[config.mk]
export PLATFORM = ihp-sg13g2
export DESIGN_NAME = i2c_slave_regctrl
export DESIGN_NICKNAME = d
export VERILOG_FILES = /design/src/rtl/i2c_slave_regctrl_pkg.sv /design/src/rtl/i2c_slave_regctrl_edge_sync.sv /design/src/rtl/i2c_slave_regctrl.sv
export SDC_FILE = /design/constraint.sdc
export NUM_CORES = 1
export LEC_CHECK = 0
export ABC_AREA = 1
export BUFFER_PORTS_ARGS = -buffer_cell sg13g2_buf_2
export CAP_MARGIN = 20
export CORE_MARGIN = 20
export CORE_UTILIZATION = 50
export CTS_CLUSTER_DIAMETER = 40
export DETAILED_ROUTE_END_ITERATION = 10
export PLACE_DENSITY_LB_ADDON = 0.05
export SLEW_MARGIN = 20
export SYNTH_ARGS = -nofsm -noshare
export SYNTH_HDL_FRONTEND = slang
export SYNTH_SLANG_ARGS = --single-unit
[constraint.sdc]
create_clock -name clk -period 3.4 [get_ports clk]
set_input_delay 0.85 -clock clk [delete_from_list [all_inputs] [get_ports clk]]
set_output_delay 0.85 -clock clk [all_outputs]
set_load 0.03 [all_outputs]
[src/rtl/i2c_slave_regctrl_pkg.sv]
// Shared definitions for the I2C slave register-map controller.
package i2c_regctrl_pkg;

  typedef enum logic [1:0] {
    ST_IDLE,
    ST_ADDR,
    ST_DATA
  } state_t;

  localparam state_t     RST_STATE = ST_IDLE;
  localparam logic [7:0] RST_BYTE  = 8'h00;
  localparam logic       RST_BIT   = 1'b0;

endpackage

[src/rtl/i2c_slave_regctrl_edge_sync.sv]
// Registers one slave handshake level and flags its rising/falling edges
// against the previous registered sample.
module edge_sync
  import i2c_regctrl_pkg::*;
(
  input  logic clk,
  input  logic rst,
  input  logic din,
  output logic level,
  output logic rise,
  output logic fall
);

  logic r_level;
  logic r_prev;

  always_ff @(posedge clk or posedge rst) begin
    if (rst) begin
      r_level <= RST_BIT;
      r_prev  <= RST_BIT;
    end else begin
      r_level <= din;
      r_prev  <= r_level;
    end
  end

  assign level = r_level;
  assign rise  = r_level & ~r_prev;
  assign fall  = ~r_level & r_prev;

endmodule

[src/rtl/i2c_slave_regctrl.sv]
// Register-map controller for the I2C slave: pointer handling, auto-increment,
// and a register file shared with a local host port.
module i2c_slave_regctrl
  import i2c_regctrl_pkg::*;
#(
  parameter  int unsigned NREG = 8,
  localparam int unsigned AW   = $clog2(NREG)
) (
  input  logic          clk,
  input  logic          rst,
  input  logic          busy,
  input  logic          data_available,
  input  logic          data_request,
  input  logic [7:0]    data_o,
  output logic [7:0]    data_i,
  input  logic          loc_we,
  input  logic [AW-1:0] loc_addr,
  input  logic [7:0]    loc_wdata,
  output logic [7:0]    loc_rdata,
  output logic [AW-1:0] ptr,
  output logic          i2c_wr,
  output logic          loc_collision
);

  logic w_busy_lvl, w_busy_rise, w_busy_fall;
  logic w_da_lvl,   w_da_rise,   w_da_fall;
  logic w_dr_lvl,   w_dr_rise,   w_dr_fall;

  edge_sync u_busy (
    .clk   (clk),
    .rst   (rst),
    .din   (busy),
    .level (w_busy_lvl),
    .rise  (w_busy_rise),
    .fall  (w_busy_fall)
  );

  edge_sync u_da (
    .clk   (clk),
    .rst   (rst),
    .din   (data_available),
    .level (w_da_lvl),
    .rise  (w_da_rise),
    .fall  (w_da_fall)
  );

  edge_sync u_dr (
    .clk   (clk),
    .rst   (rst),
    .din   (data_request),
    .level (w_dr_lvl),
    .rise  (w_dr_rise),
    .fall  (w_dr_fall)
  );

  // Levels and the remaining edges are not needed by the pointer logic.
  logic w_unused;
  assign w_unused = ^{w_busy_lvl, w_da_lvl, w_da_fall, w_dr_lvl};

  state_t        r_state, w_state_nxt;
  logic [AW-1:0] r_ptr,   w_ptr_nxt;
  logic          w_i2c_we;
  logic          w_coll;
  logic [7:0]    r_regs [NREG];
  logic [7:0]    r_data_i;
  logic [7:0]    r_loc_rdata;
  logic          r_i2c_wr;
  logic          r_loc_coll;

  always_ff @(posedge clk or posedge rst) begin
    if (rst) begin
      r_state <= RST_STATE;
      r_ptr   <= '0;
    end else begin
      r_state <= w_state_nxt;
      r_ptr   <= w_ptr_nxt;
    end
  end

  // A data_available rise takes priority over any request edge in the same
  // cycle; a busy fall is applied after the data action.
  always_comb begin
    w_state_nxt = r_state;
    w_ptr_nxt   = r_ptr;
    w_i2c_we    = 1'b0;
    unique case (r_state)
      ST_IDLE: begin
        if (w_busy_rise) w_state_nxt = ST_ADDR;
      end
      ST_ADDR: begin
        if (w_da_rise) begin
          w_ptr_nxt   = data_o[AW-1:0];
          w_state_nxt = ST_DATA;
        end else if (w_dr_rise) begin
          w_state_nxt = ST_DATA;
        end
      end
      ST_DATA: begin
        if (w_da_rise) begin
          w_i2c_we  = 1'b1;
          w_ptr_nxt = r_ptr + AW'(1);
        end else if (w_dr_fall) begin
          w_ptr_nxt = r_ptr + AW'(1);
        end
      end
      default: w_state_nxt = ST_IDLE;
    endcase
    if (w_busy_fall) w_state_nxt = ST_IDLE;
  end

  assign w_coll = w_i2c_we & loc_we & (loc_addr == r_ptr);

  // The I2C port takes precedence on the same register; otherwise both land.
  always_ff @(posedge clk or posedge rst) begin
    if (rst) begin
      for (int unsigned i = 0; i < NREG; i++) r_regs[i] <= RST_BYTE;
    end else begin
      for (int unsigned i = 0; i < NREG; i++) begin
        if (w_i2c_we && (r_ptr == AW'(i)))
          r_regs[i] <= data_o;
        else if (loc_we && (loc_addr == AW'(i)))
          r_regs[i] <= loc_wdata;
      end
    end
  end

  always_ff @(posedge clk or posedge rst) begin
    if (rst) begin
      r_data_i    <= RST_BYTE;
      r_loc_rdata <= RST_BYTE;
      r_i2c_wr    <= RST_BIT;
      r_loc_coll  <= RST_BIT;
    end else begin
      r_data_i    <= r_regs[r_ptr];
      r_loc_rdata <= r_regs[loc_addr];
      r_i2c_wr    <= w_i2c_we;
      r_loc_coll  <= w_coll;
    end
  end

  assign data_i        = r_data_i;
  assign loc_rdata     = r_loc_rdata;
  assign ptr           = r_ptr;
  assign i2c_wr        = r_i2c_wr;
  assign loc_collision = r_loc_coll;

endmodule

==> impl_results.md, run 1 <==
* Outcome: complete, but fails checks
* Failing checks: fanout limit
* Final #Nets at 962
* Setup TNS at 0 ps
* Fin crit share at 50.9%
* Vias in the first global route at 5893
* Via density at 6.59
* FF+latch count, synth at 93
* Final ANT Viol Nets at 0
* Reg2Reg Launch Point: r_state[0]$_DFFE_PP0P_
* Critical path capture point: r_regs[57]$_DFFE_PP0P_
* Final WL at between 20 and 30 mm
* Synth top area share at 42.2%
* Hold WC Path Type: register to register
* Power density cells at roughly 360 mW/mm2
* GP Congestion at 0.533
* Initial antenna violation count at 0
* Most common cell after layout, fill and taps aside: nand2_1
* Crit path kind: register to register
* Most frequent cells in the layout: nand2_1, dfrbpq_1, nand3_1
* Worst reg2reg endpoint: r_regs[57]$_DFFE_PP0P_
* Clock Sinks at just over 90
* CP Launch Type: register
* Metal3 wire length at 13.0 mm
* Fillers at 1249
* Clock skew at ~4.2 ps
* DR iter-0 viols at 537
* ANT cells at 0
* Rel. slew slack at between 80% and 90%
* Hold WS at 216 ps
* Vert. Die Dim at around 190 um
* Net count after synthesis at approximately 870
* Clock latency on the worst-skew pair at 300 ps
* Fraction of layout cells with a size suffix above 1 at 11.0%
* Max Clock Freq at 578 MHz
* CP arrival at 1910 ps
* RSZ-0062 raised after global routing: no
* Synth Cell Area at 0.0108 mm2
* Pre-antenna DRT Iters at 5
* Largest net degree at the start of global routing at 17
* Leading area contributor after synthesis: dfrbpq_1
* Worst setup EP type: register
* Post-synthesis cell type count at 22
* Synth Warn # at 1
* Tapcells at 0
* Die ar. at 0.0350 mm2
* Post-CTS Setup Repair Bufs at 0
* Syn Inst Count at roughly 850
* Core area at ~0.021 mm2
* Via Count at 6177
* Longest Clk Path Bufs at 2
* WL Metal4 at 1.86 mm
* Pins over their fanout limit at 1
* P_leak at just over 600 nW
* Crit path max fanout at 8
* WP data required at 3580 ps
* Max_cap viols at 0
* Io pins at 46
* Min Tclk post-route at ~1700 ps
* Depth of the worst register-to-register path at 11
* DR WL/cell at between 30 and 40 um
* DRT Metal2 WL at 13.2 mm
* Final Setup Violations at 0
* First-pass GRT wire length at approximately 42 mm
* Area growth from synthesis to layout at 11.5%
* Synth top area cells: dfrbpq_1, nand2_1, nand3_1, nand4_1, nor2_1
* Root Buffer: buf_8
* H-tree depth at 4
* Sequential share of the synthesized area at about 42%
* Clock transition at path regs at ~30 ps
* Core Rows at 38
* Syn avg cell area at about 13 um2
* Final hold vios at 0
* CTS resizes at 0
* Initial Util at between 50% and 60%
* Overflow after GRT at 0
* Number of buffers created by CTS at 17
* IR drop worst, VDD at 7.42 mV
* Total GRT Usage at 11.2%
* Critical path origin: r_state[0]$_DFFE_PP0P_
* Slew Viols, Final at 0
* DPL Wire Length at 21.8 mm
* I/O Buffers at 45
* CTS tree: done
* Drt drc at 0
* Reg2reg setup slack at approximately 1700 ps
* # hold bufs at CTS at 0
* Worst Tran Pin Value at 422 ps
* Chip Width at around 190 um
==> flip-flops by register name (all words and copies together) (netlist names) <==
register       count
data_i             8
i2c_wr             1
r_state            2
loc_rdata          8
u_da.level         1
r_regs            64
u_dr.level         1
u_dr.r_prev        1
ptr                3
u_busy.level       1
u_da.r_prev        1
u_busy.r_prev      1
loc_collision      1
==> how the worst min path moves through the flow <==
stage | to | slack [ps] | cells after the start | startpoint
finish | u_dr.r_prev$_DFF_PP0_ | 220 | 0 | u_dr.level$_DFF_PP0_
global placement | u_dr.r_prev$_DFF_PP0_ | 210 | 0 | u_dr.level$_DFF_PP0_
CTS | u_dr.r_prev$_DFF_PP0_ | 220 | 0 | u_dr.level$_DFF_PP0_
floorplan | u_dr.r_prev$_DFF_PP0_ | 200 | 0 | u_dr.level$_DFF_PP0_
detailed placement | u_dr.r_prev$_DFF_PP0_ | 210 | 0 | u_dr.level$_DFF_PP0_
global route | u_dr.r_prev$_DFF_PP0_ | 230 | 0 | u_dr.level$_DFF_PP0_
==> area by class of cell <==
cell class	instances	area, um2	area share, %
Inverter	63	367	3.04
Sequential cell	93	4560	37.8
Multi-Input combinational cell	632	5330	44.2
Timing Repair Buffer	130	1030	8.54
Clock buffer	17	749	6.22
Clock inverter	3	16.3	0.136
==> layer usage <==
metal | vias to the layer above | GRT usage [%] | part of all wire, %
Metal1 | 3020 | - | -
Metal2 | 2843 | 26.6 | 47
Metal3 | 292 | 18.5 | 46
Metal4 | 22 | 0.416 | 6.6
Metal5 | - | 0.0716 | 0.56
==> cell usage after synthesis, drive strengths merged <==
library cell / n
nand3: 89
nand3b: 1
o21ai: 36
a22oi: 10
buf: 59
nand2: 301
inv: 63
nand4: 58
nor2b: 30
a21oi: 17
nor3: 26
xnor2: 1
nor2: 63
dfrbpq: 93
==> worst max-delay path: stages (launching register included) <==
cell and delay (ps):
dfrbpq_1 230, inv_8 40, nand2_2 80, nor2_2 190, buf_1 220, buf_1 180, nand3_1 210, buf_1 160
buf_1 140, nand2_1 60, nand2_1 60, nand2_1 30
==> logic make-up after synthesis <==
family	Yosys count	synth area share, %
AO/OA/AOI/OAI	63	5.45
AND/OR/NAND/NOR	568	43.7
flip-flops	93	42.2
buffers and inverters	122	8.51
XOR/XNOR	1	0.134
==> per-stage QoR <==
step           setup slack, ps  area [um2]  power (mW)  utilization [%]  std cells
3_5_place_dp              1410       11300        3.25             53.6        918
5_1_grt                   1510       12000        4.50             57.3        938
2_1_floorplan              737       10800        2.85                -        847
6_report                  1670       12000        4.31             57.3        938
4_1_cts                   1690       12000        4.30             57.3        938
3_3_place_gp              1430       11300        3.23             53.6        918
==> power by group <==
part,switching (mW),internal [mW]
sequential,0.185,1.95
combinational,0.759,0.366
clock,0.338,0.707
total,1.28,3.02
Note: power is estimated with default switching activity, not from simulation.
==> inputs of run 2 (changes only) <==
--- a/config.mk
+++ b/config.mk
@@ -5,7 +5,7 @@
 export SDC_FILE = /design/constraint.sdc
 export NUM_CORES = 1
 export LEC_CHECK = 0
-export ABC_AREA = 1
+export ABC_AREA = 0
 export BUFFER_PORTS_ARGS = -buffer_cell sg13g2_buf_2
 export CAP_MARGIN = 20
 export CORE_MARGIN = 20
==> constraint.sdc (replaced) <==
create_clock -name clk -period 1.5 [get_ports clk]
set_input_delay 0.375 -clock clk [delete_from_list [all_inputs] [get_ports clk]]
set_output_delay 0.375 -clock clk [all_outputs]
set_load 0.03 [all_outputs]
==> impl_results.md, run 2 <==
* Outcome: complete, but fails checks
* Failing checks: fanout limit
* Top_reg_cell synth: dfrbpq_1
* Pins over their fanout limit at 1 (unchanged)
* Vias in the first global route at 3723 (-37%)
* Tapcells at 0 (unchanged)
* Via density at 7.22 (+9.6%)
* P_leak at 556 nW (-9.3%)
* Switching Share at 22.7% (-7.1 points)
* FF+latch count, synth at 93 (unchanged)
* Fraction of layout cells with a size suffix above 1 at 17.4% (+6.4 points)
* Placed insts at 452 (-51%)
* Clock latency on the worst-skew pair at 340 ps (+40 ps)
* Depth of the worst register-to-register path at 5 (-6)
* Die ar. at 0.0316 mm2 (-9.7%)
* Core area at 0.0182 mm2 (-14%)
* # hold bufs at CTS at 0 (unchanged)
* Hold WS at 126 ps (-90.3 ps)
* Internal power at 6.63 mW (+120%)
* Fin crit share at 89.3% (+38 points)
* Setup TNS at 0 ps (unchanged)
* Top cells by count, synth: mux2_1, dfrbpq_1, mux4_1, buf_1, buf_2
* Clock Power Share at 17.0% (-7.3 points)
* Synth Cell Area at 0.00948 mm2 (-12%)
* RSZ-0062 raised after global routing: no
* DR WL/cell at 39.1 um (+30%)
* Io pins at 46 (unchanged)
* Post-CTS Setup Repair Bufs at 0 (unchanged)
* Reg with most FFs: r_regs
* Largest net degree at the start of global routing at 17 (unchanged)
* Number of buffers created by CTS at 17 (unchanged)
* DPL Wire Length at 13.5 mm (-38%)
* DR iter-0 viols at 152 (-72%)
* Longest Clk Path Bufs at 2 (unchanged)
* Final ANT Viol Nets at 0 (unchanged)
* Comb power frac at 28.0% (+1.9 points)
* Synth top area share at 48.0% (+5.9 points)
* Chip Width at 178 um (-5.0%)
* Synth top area cells: dfrbpq_1, mux2_1, mux4_1, buf_1, buf_2
* Sequential share of the synthesized area at 48.0% (+5.9 points)
* Net count after synthesis at 412 (-53%)
* Drt drc at 0 (unchanged)
* Design area at 0.0104 mm2 (-13%)
* Most common cell after layout, fill and taps aside: mux2_1
* H-tree depth at 4 (unchanged)
* Total GRT Usage at 8.17% (-3.0 points)
* Pwr Total at 8.57 mW (+99%)
* Min Tclk post-route at 1340 ps (-391 ps)
* I/O Buffers at 45 (unchanged)
* Non-Filler Instances at 472 (-50%)
* Slew Viols, Final at 0 (unchanged)
* Leading area contributor after synthesis: dfrbpq_1
* IR drop worst, VDD at 8.29 mV (+12%)
* Switching Power at 1.94 mW (+52%)
* Final #Nets at 496 (-48%)
* Via Count at 3408 (-45%)
* Vert. Die Dim at 178 um (-5.0%)
* CP arrival at 1560 ps (-350 ps)
* Final Setup Violations at 0 (unchanged)
* Core Rows at 35 (-7.9%)
* Clock Sinks at 93 (unchanged)
* Hold Crit Depth at 1 (+1)
* Rel. slew slack at 83.8% (+0.64 points)
* Crit path kind: register to register
* Area growth from synthesis to layout at 9.95%
* Worst Tran Pin Value at 406 ps (-16.0 ps)
* CTS tree: done
* Most frequent cell after synthesis: mux2_1
* Post-synthesis cell type count at 29 (+32%)
* Max Clock Freq at 747 MHz (+29%)
* Hold WC Path Type: input pin to register
* Overflow after GRT at 0 (unchanged)
* Syn avg cell area at 24.5 um2 (+92%)
* Final hold vios at 0 (unchanged)
* Reg power frac at 55.0% (+5.4 points)
* Root Buffer: buf_4
* Power density cells at 822 mW/mm2 (+130%)
* First-pass GRT wire length at 28.1 mm (-33%)
* Most frequent cells in the layout: mux2_1, dfrbpq_1, buf_2
* Clock skew at 3.03 ps (-1.16 ps)
* Placed cell areas at 0.0100 mm2 (-11%)
* CTS resizes at 0 (unchanged)
* Max_cap viols at 0 (unchanged)
* Worst setup EP type: register
* WP data required at 1720 ps (-1860 ps)
* Initial Util at 52.2% (+0.84 points)
* Synth Warn # at 1 (unchanged)
* GP Congestion at 0.488 (-8.6%)
* Crit path max fanout at 7 (-1)
* Final WL at 18.4 mm (-35%)
* Clock transition at path regs at 40 ps (about the same)
* Initial antenna violation count at 0 (unchanged)
* Syn Inst Count at 387 (-54%)
* Pre-antenna DRT Iters at 4 (-1)
* ANT cells at 0 (unchanged)
* CP Launch Type: register
* Largest register FFs at 64 (unchanged)
-- run 2: cell count changes after synthesis, sizes merged, moves of 25 or more --
cell	previous run	this run
nor2b	30	4
nor3	26	1
mux4	0	32
nand3	89	3
o21ai	36	4
mux2	0	144
inv	63	8
nor2	63	6
nand4	58	4
nand2	301	7
-- run 2: power by group through the flow --
stage,clock network (mW),logic (mW),registers [mW]
floorplan,0,1.75,4.82
global placement,0,2.38,4.74
detailed placement,0,2.40,4.74
CTS,1.48,2.42,4.71
global route,1.58,2.57,4.78
finish,1.46,2.40,4.71
-- run 2: worst max-delay path: stages, from the launching register on --
cell      delay (ps)
dfrbpq_1         240
nor2b_2          180
nand2_2          130
nor4_1           200
buf_1            250
mux2_1           210
-- run 2: routing by layer --
layer   GRT usage, %  vias up  routed length (um)
Metal1             -     1694                   -
Metal3          12.3       59                7880
Metal5             0        -                   0
Metal4             0        0                 368
Metal2          21.4     1655               10200
-- run 2: layout make-up --
cell class	instances	area (um2)
clock buffer	17	392
multi-input combinational	238	4440
fill	920	7730
inverter	8	50.8
clock inverter	3	16.3
sequential	93	4560
timing repair buffer	113	969
-- run 2: per-stage QoR --
stage                     utilization (%)  setup slack, ps
after floorplan                         -              105
after global placement               55.2              127
after detailed placement             55.2             98.7
after CTS                            57.4              169
after global routing                 57.4             59.3
final                                57.4              161
-- run 2: final timing paths --
kind,start,to,slack (ps)
max reg2reg,r_state[1]$_DFFE_PP0P_,r_regs[54]$_DFFE_PP0P_,160
max,r_state[1]$_DFFE_PP0P_,r_regs[54]$_DFFE_PP0P_,160
max in group asynchronous,rst,r_regs[60]$_DFFE_PP0P_,780
min reg2reg,u_dr.level$_DFF_PP0_,u_dr.r_prev$_DFF_PP0_,220
min in group asynchronous,rst,r_regs[55]$_DFFE_PP0P_,350
min,data_available,u_da.level$_DFF_PP0_,130
-- run 2: kinds of logic (layout without fill, tap and decap cells) --
family / count (synthesis) / count (layout) / synth area share [%]
multiplexers: 176 / 176 / 40.4
AND/OR/NAND/NOR: 42 / 42 / 4.08
AO/OA/AOI/OAI: 16 / 16 / 1.76
buffers and inverters: 56 / 141 / 5.11
flip-flops: 93 / 93 / 48.0
XOR/XNOR: 4 / 4 / 0.612
==> inputs of run 3 (changes only) <==
--- a/config.mk
+++ b/config.mk
@@ -10,6 +10,7 @@
 export CAP_MARGIN = 20
 export CORE_MARGIN = 20
 export CORE_UTILIZATION = 50
+export CTS_BUF_LIST = sg13g2_buf_8
 export CTS_CLUSTER_DIAMETER = 40
 export DETAILED_ROUTE_END_ITERATION = 10
 export PLACE_DENSITY_LB_ADDON = 0.05
==> impl_results.md, run 3 (synthesized netlist as in run 2, its figures left out) <==
* Outcome: complete, but fails checks
* Failing checks: fanout limit
* Depth of the worst register-to-register path at 6 (+1)
* P_leak at 555 nW (about the same)
* H-tree depth at 4 (unchanged)
* Core area at 0.0182 mm2 (unchanged)
* Worst setup EP type: register
* IR drop worst, VDD at 8.23 mV (-0.66%)
* Crit path max fanout at 7 (unchanged)
* Rel. slew slack at 83.5% (-0.26 points)
* Pre-antenna DRT Iters at 4 (unchanged)
* Reg power frac at 54.8% (-0.2 points)
* Via Count at 3419 (+0.32%)
* Clock latency on the worst-skew pair at 230 ps (-110 ps)
* Tapcells at 0 (unchanged)
* Reg with most FFs: r_regs
* CTS tree: done
* First-pass GRT wire length at 28.1 mm (about the same)
* Max_cap viols at 0 (unchanged)
* Final Setup Violations at 0 (unchanged)
* Comb power frac at 28.0% (about the same)
* I/O Buffers at 45 (unchanged)
* Clock transition at path regs at 30 ps (about the same)
* Most common cell after layout, fill and taps aside: mux2_1
* Worst Tran Pin Value at 413 ps (+6.43 ps)
* RSZ-0062 raised after global routing: no
* Reg2reg setup slack at 170 ps (about the same)
* Most frequent cells in the layout: mux2_1, dfrbpq_1, buf_2
* Core Rows at 35 (unchanged)
* Drt drc at 0 (unchanged)
* Vert. Die Dim at 178 um (unchanged)
* Min Tclk post-route at 1330 ps (-6.49 ps)
* Max Clock Freq at 750 MHz (+0.49%)
* Power density cells at 824 mW/mm2 (+0.23%)
* Fillers at 920 (unchanged)
* Design area at 0.0104 mm2 (about the same)
* Switching Share at 22.6% (-0.051 points)
* Final ANT Viol Nets at 0 (unchanged)
* Hold Crit Start: u_dr.level$_DFF_PP0_
* Hold WC Path Type: register to register
* # hold bufs at CTS at 0 (unchanged)
* Total GRT Usage at 8.18% (+0.0095 points)
* End of the worst hold path: u_dr.r_prev$_DFF_PP0_
* Longest Clk Path Bufs at 2 (unchanged)
* Crit path kind: register to register
* Chip Width at 178 um (unchanged)
* Io pins at 46 (unchanged)
* Via density at 7.24 (+0.32%)
* Number of buffers created by CTS at 17 (unchanged)
* Die ar. at 0.0316 mm2 (unchanged)
* Final #Nets at 496 (unchanged)
* DR WL/cell at 39.2 um (+0.36%)
* CP Launch Type: register
* DPL Wire Length at 13.5 mm (unchanged)
* GP Congestion at 0.488 (unchanged)
* Slew Viols, Final at 0 (unchanged)
* Final WL at 18.5 mm (+0.36%)
* Internal power at 6.65 mW (+0.38%)
* Largest net degree at the start of global routing at 17 (unchanged)
* Fraction of layout cells with a size suffix above 1 at 17.4% (unchanged)
* Hold Crit Depth at 0 (-1)
* Initial antenna violation count at 0 (unchanged)
* Pins over their fanout limit at 1 (unchanged)
* Initial Util at 52.2% (unchanged)
* Post-layout util at 57.5% (about the same)
* Overflow after GRT at 0 (unchanged)
* Root Buffer: buf_8
* Largest register FFs at 64 (unchanged)
* Worst reg2reg endpoint: r_regs[4]$_DFFE_PP0P_
* Vias in the first global route at 3723 (unchanged)
* WP data required at 1610 ps (-110 ps)
* CTS resizes at 0 (unchanged)
* Clock Sinks at 93 (unchanged)
* Placed cell areas at 0.0100 mm2 (unchanged)
* Switching Power at 1.94 mW (about the same)
* Post-CTS Setup Repair Bufs at 0 (unchanged)
* Setup TNS at 0 ps (unchanged)
* CP arrival at 1440 ps (-120 ps)
* Clock Power Share at 17.2% (+0.2 points)
* Final hold vios at 0 (unchanged)
* Area growth from synthesis to layout at 10.0% (about the same)
* Reg2Reg Launch Point: r_state[1]$_DFFE_PP0P_
* ANT cells at 0 (unchanged)
* Fin crit share at 88.8% (-0.43 points)
* Clock skew at 2.97 ps (-0.0610 ps)
* DR iter-0 viols at 146 (-3.9%)
## run 3: changes by cell type in the layout (fill, tap and decap cells not counted)
cell	previous run	this run
buf_4	3	2
buf_8	18	19
## run 3: per-stage QoR
stage | setup slack, ps | instances | total power [mW] | hold slack [ps]
final | 167 | 472 | 8.60 | 221
after CTS | 170 | 472 | 8.64 | 216
after global placement | 127 | 452 | 7.12 | 208
after floorplan | 105 | 387 | 6.57 | 200
after global routing | 60.9 | 472 | 8.95 | 208
after detailed placement | 98.7 | 452 | 7.15 | 212
## run 3: final cells by class
type                    count  area [um2]  share of cell area [%]
multi-input cells         238        4440                    42.6
repair buffers            113         969                    9.28
clock buffers              17         401                    3.84
inverters                   8        50.8                   0.487
flip-flops and latches     93        4560                    43.7
clock inverters             3        16.3                   0.156
## run 3: worst max-delay path: stages (launching register included)
cell and delay [ps]:
dfrbpq_1 240, nor2b_2 190, nand2_2 130, inv_4 70, nand4_1 150, buf_1 250
mux2_1 180
## run 3: worst max path at each step
stage	startpoint	endpoint	slack [ps]	depth (start not counted)
floorplan	rst	data_i[0]$_DFF_PP0_	110	1
global placement	loc_addr[0]	loc_rdata[7]$_DFF_PP0_	130	4
detailed placement	loc_addr[0]	r_regs[20]$_DFFE_PP0P_	100	6
CTS	r_state[1]$_DFFE_PP0P_	r_regs[4]$_DFFE_PP0P_	170	6
global route	r_state[1]$_DFFE_PP0P_	r_regs[4]$_DFFE_PP0P_	60	6
finish	r_state[1]$_DFFE_PP0P_	r_regs[4]$_DFFE_PP0P_	170	6
## run 3: metal layers
metal	track usage (%)	part of all wire (%)	up-vias	wire, um
Metal5	0	0.016	-	3
Metal4	0	1.8	2	333
Metal3	12.4	43	62	7900
Metal2	21.4	55	1660	10300
Metal1	-	-	1695	-
## run 3: power by group through the flow
stage / Combinational (mW) / Clock, mW / Sequential, mW
6_report: 2.41 / 1.48 / 4.71
5_1_grt: 2.57 / 1.60 / 4.78
4_1_cts: 2.42 / 1.50 / 4.71
3_5_place_dp: 2.40 / 0 / 4.74
3_3_place_gp: 2.38 / 0 / 4.74
2_1_floorplan: 1.75 / 0 / 4.82
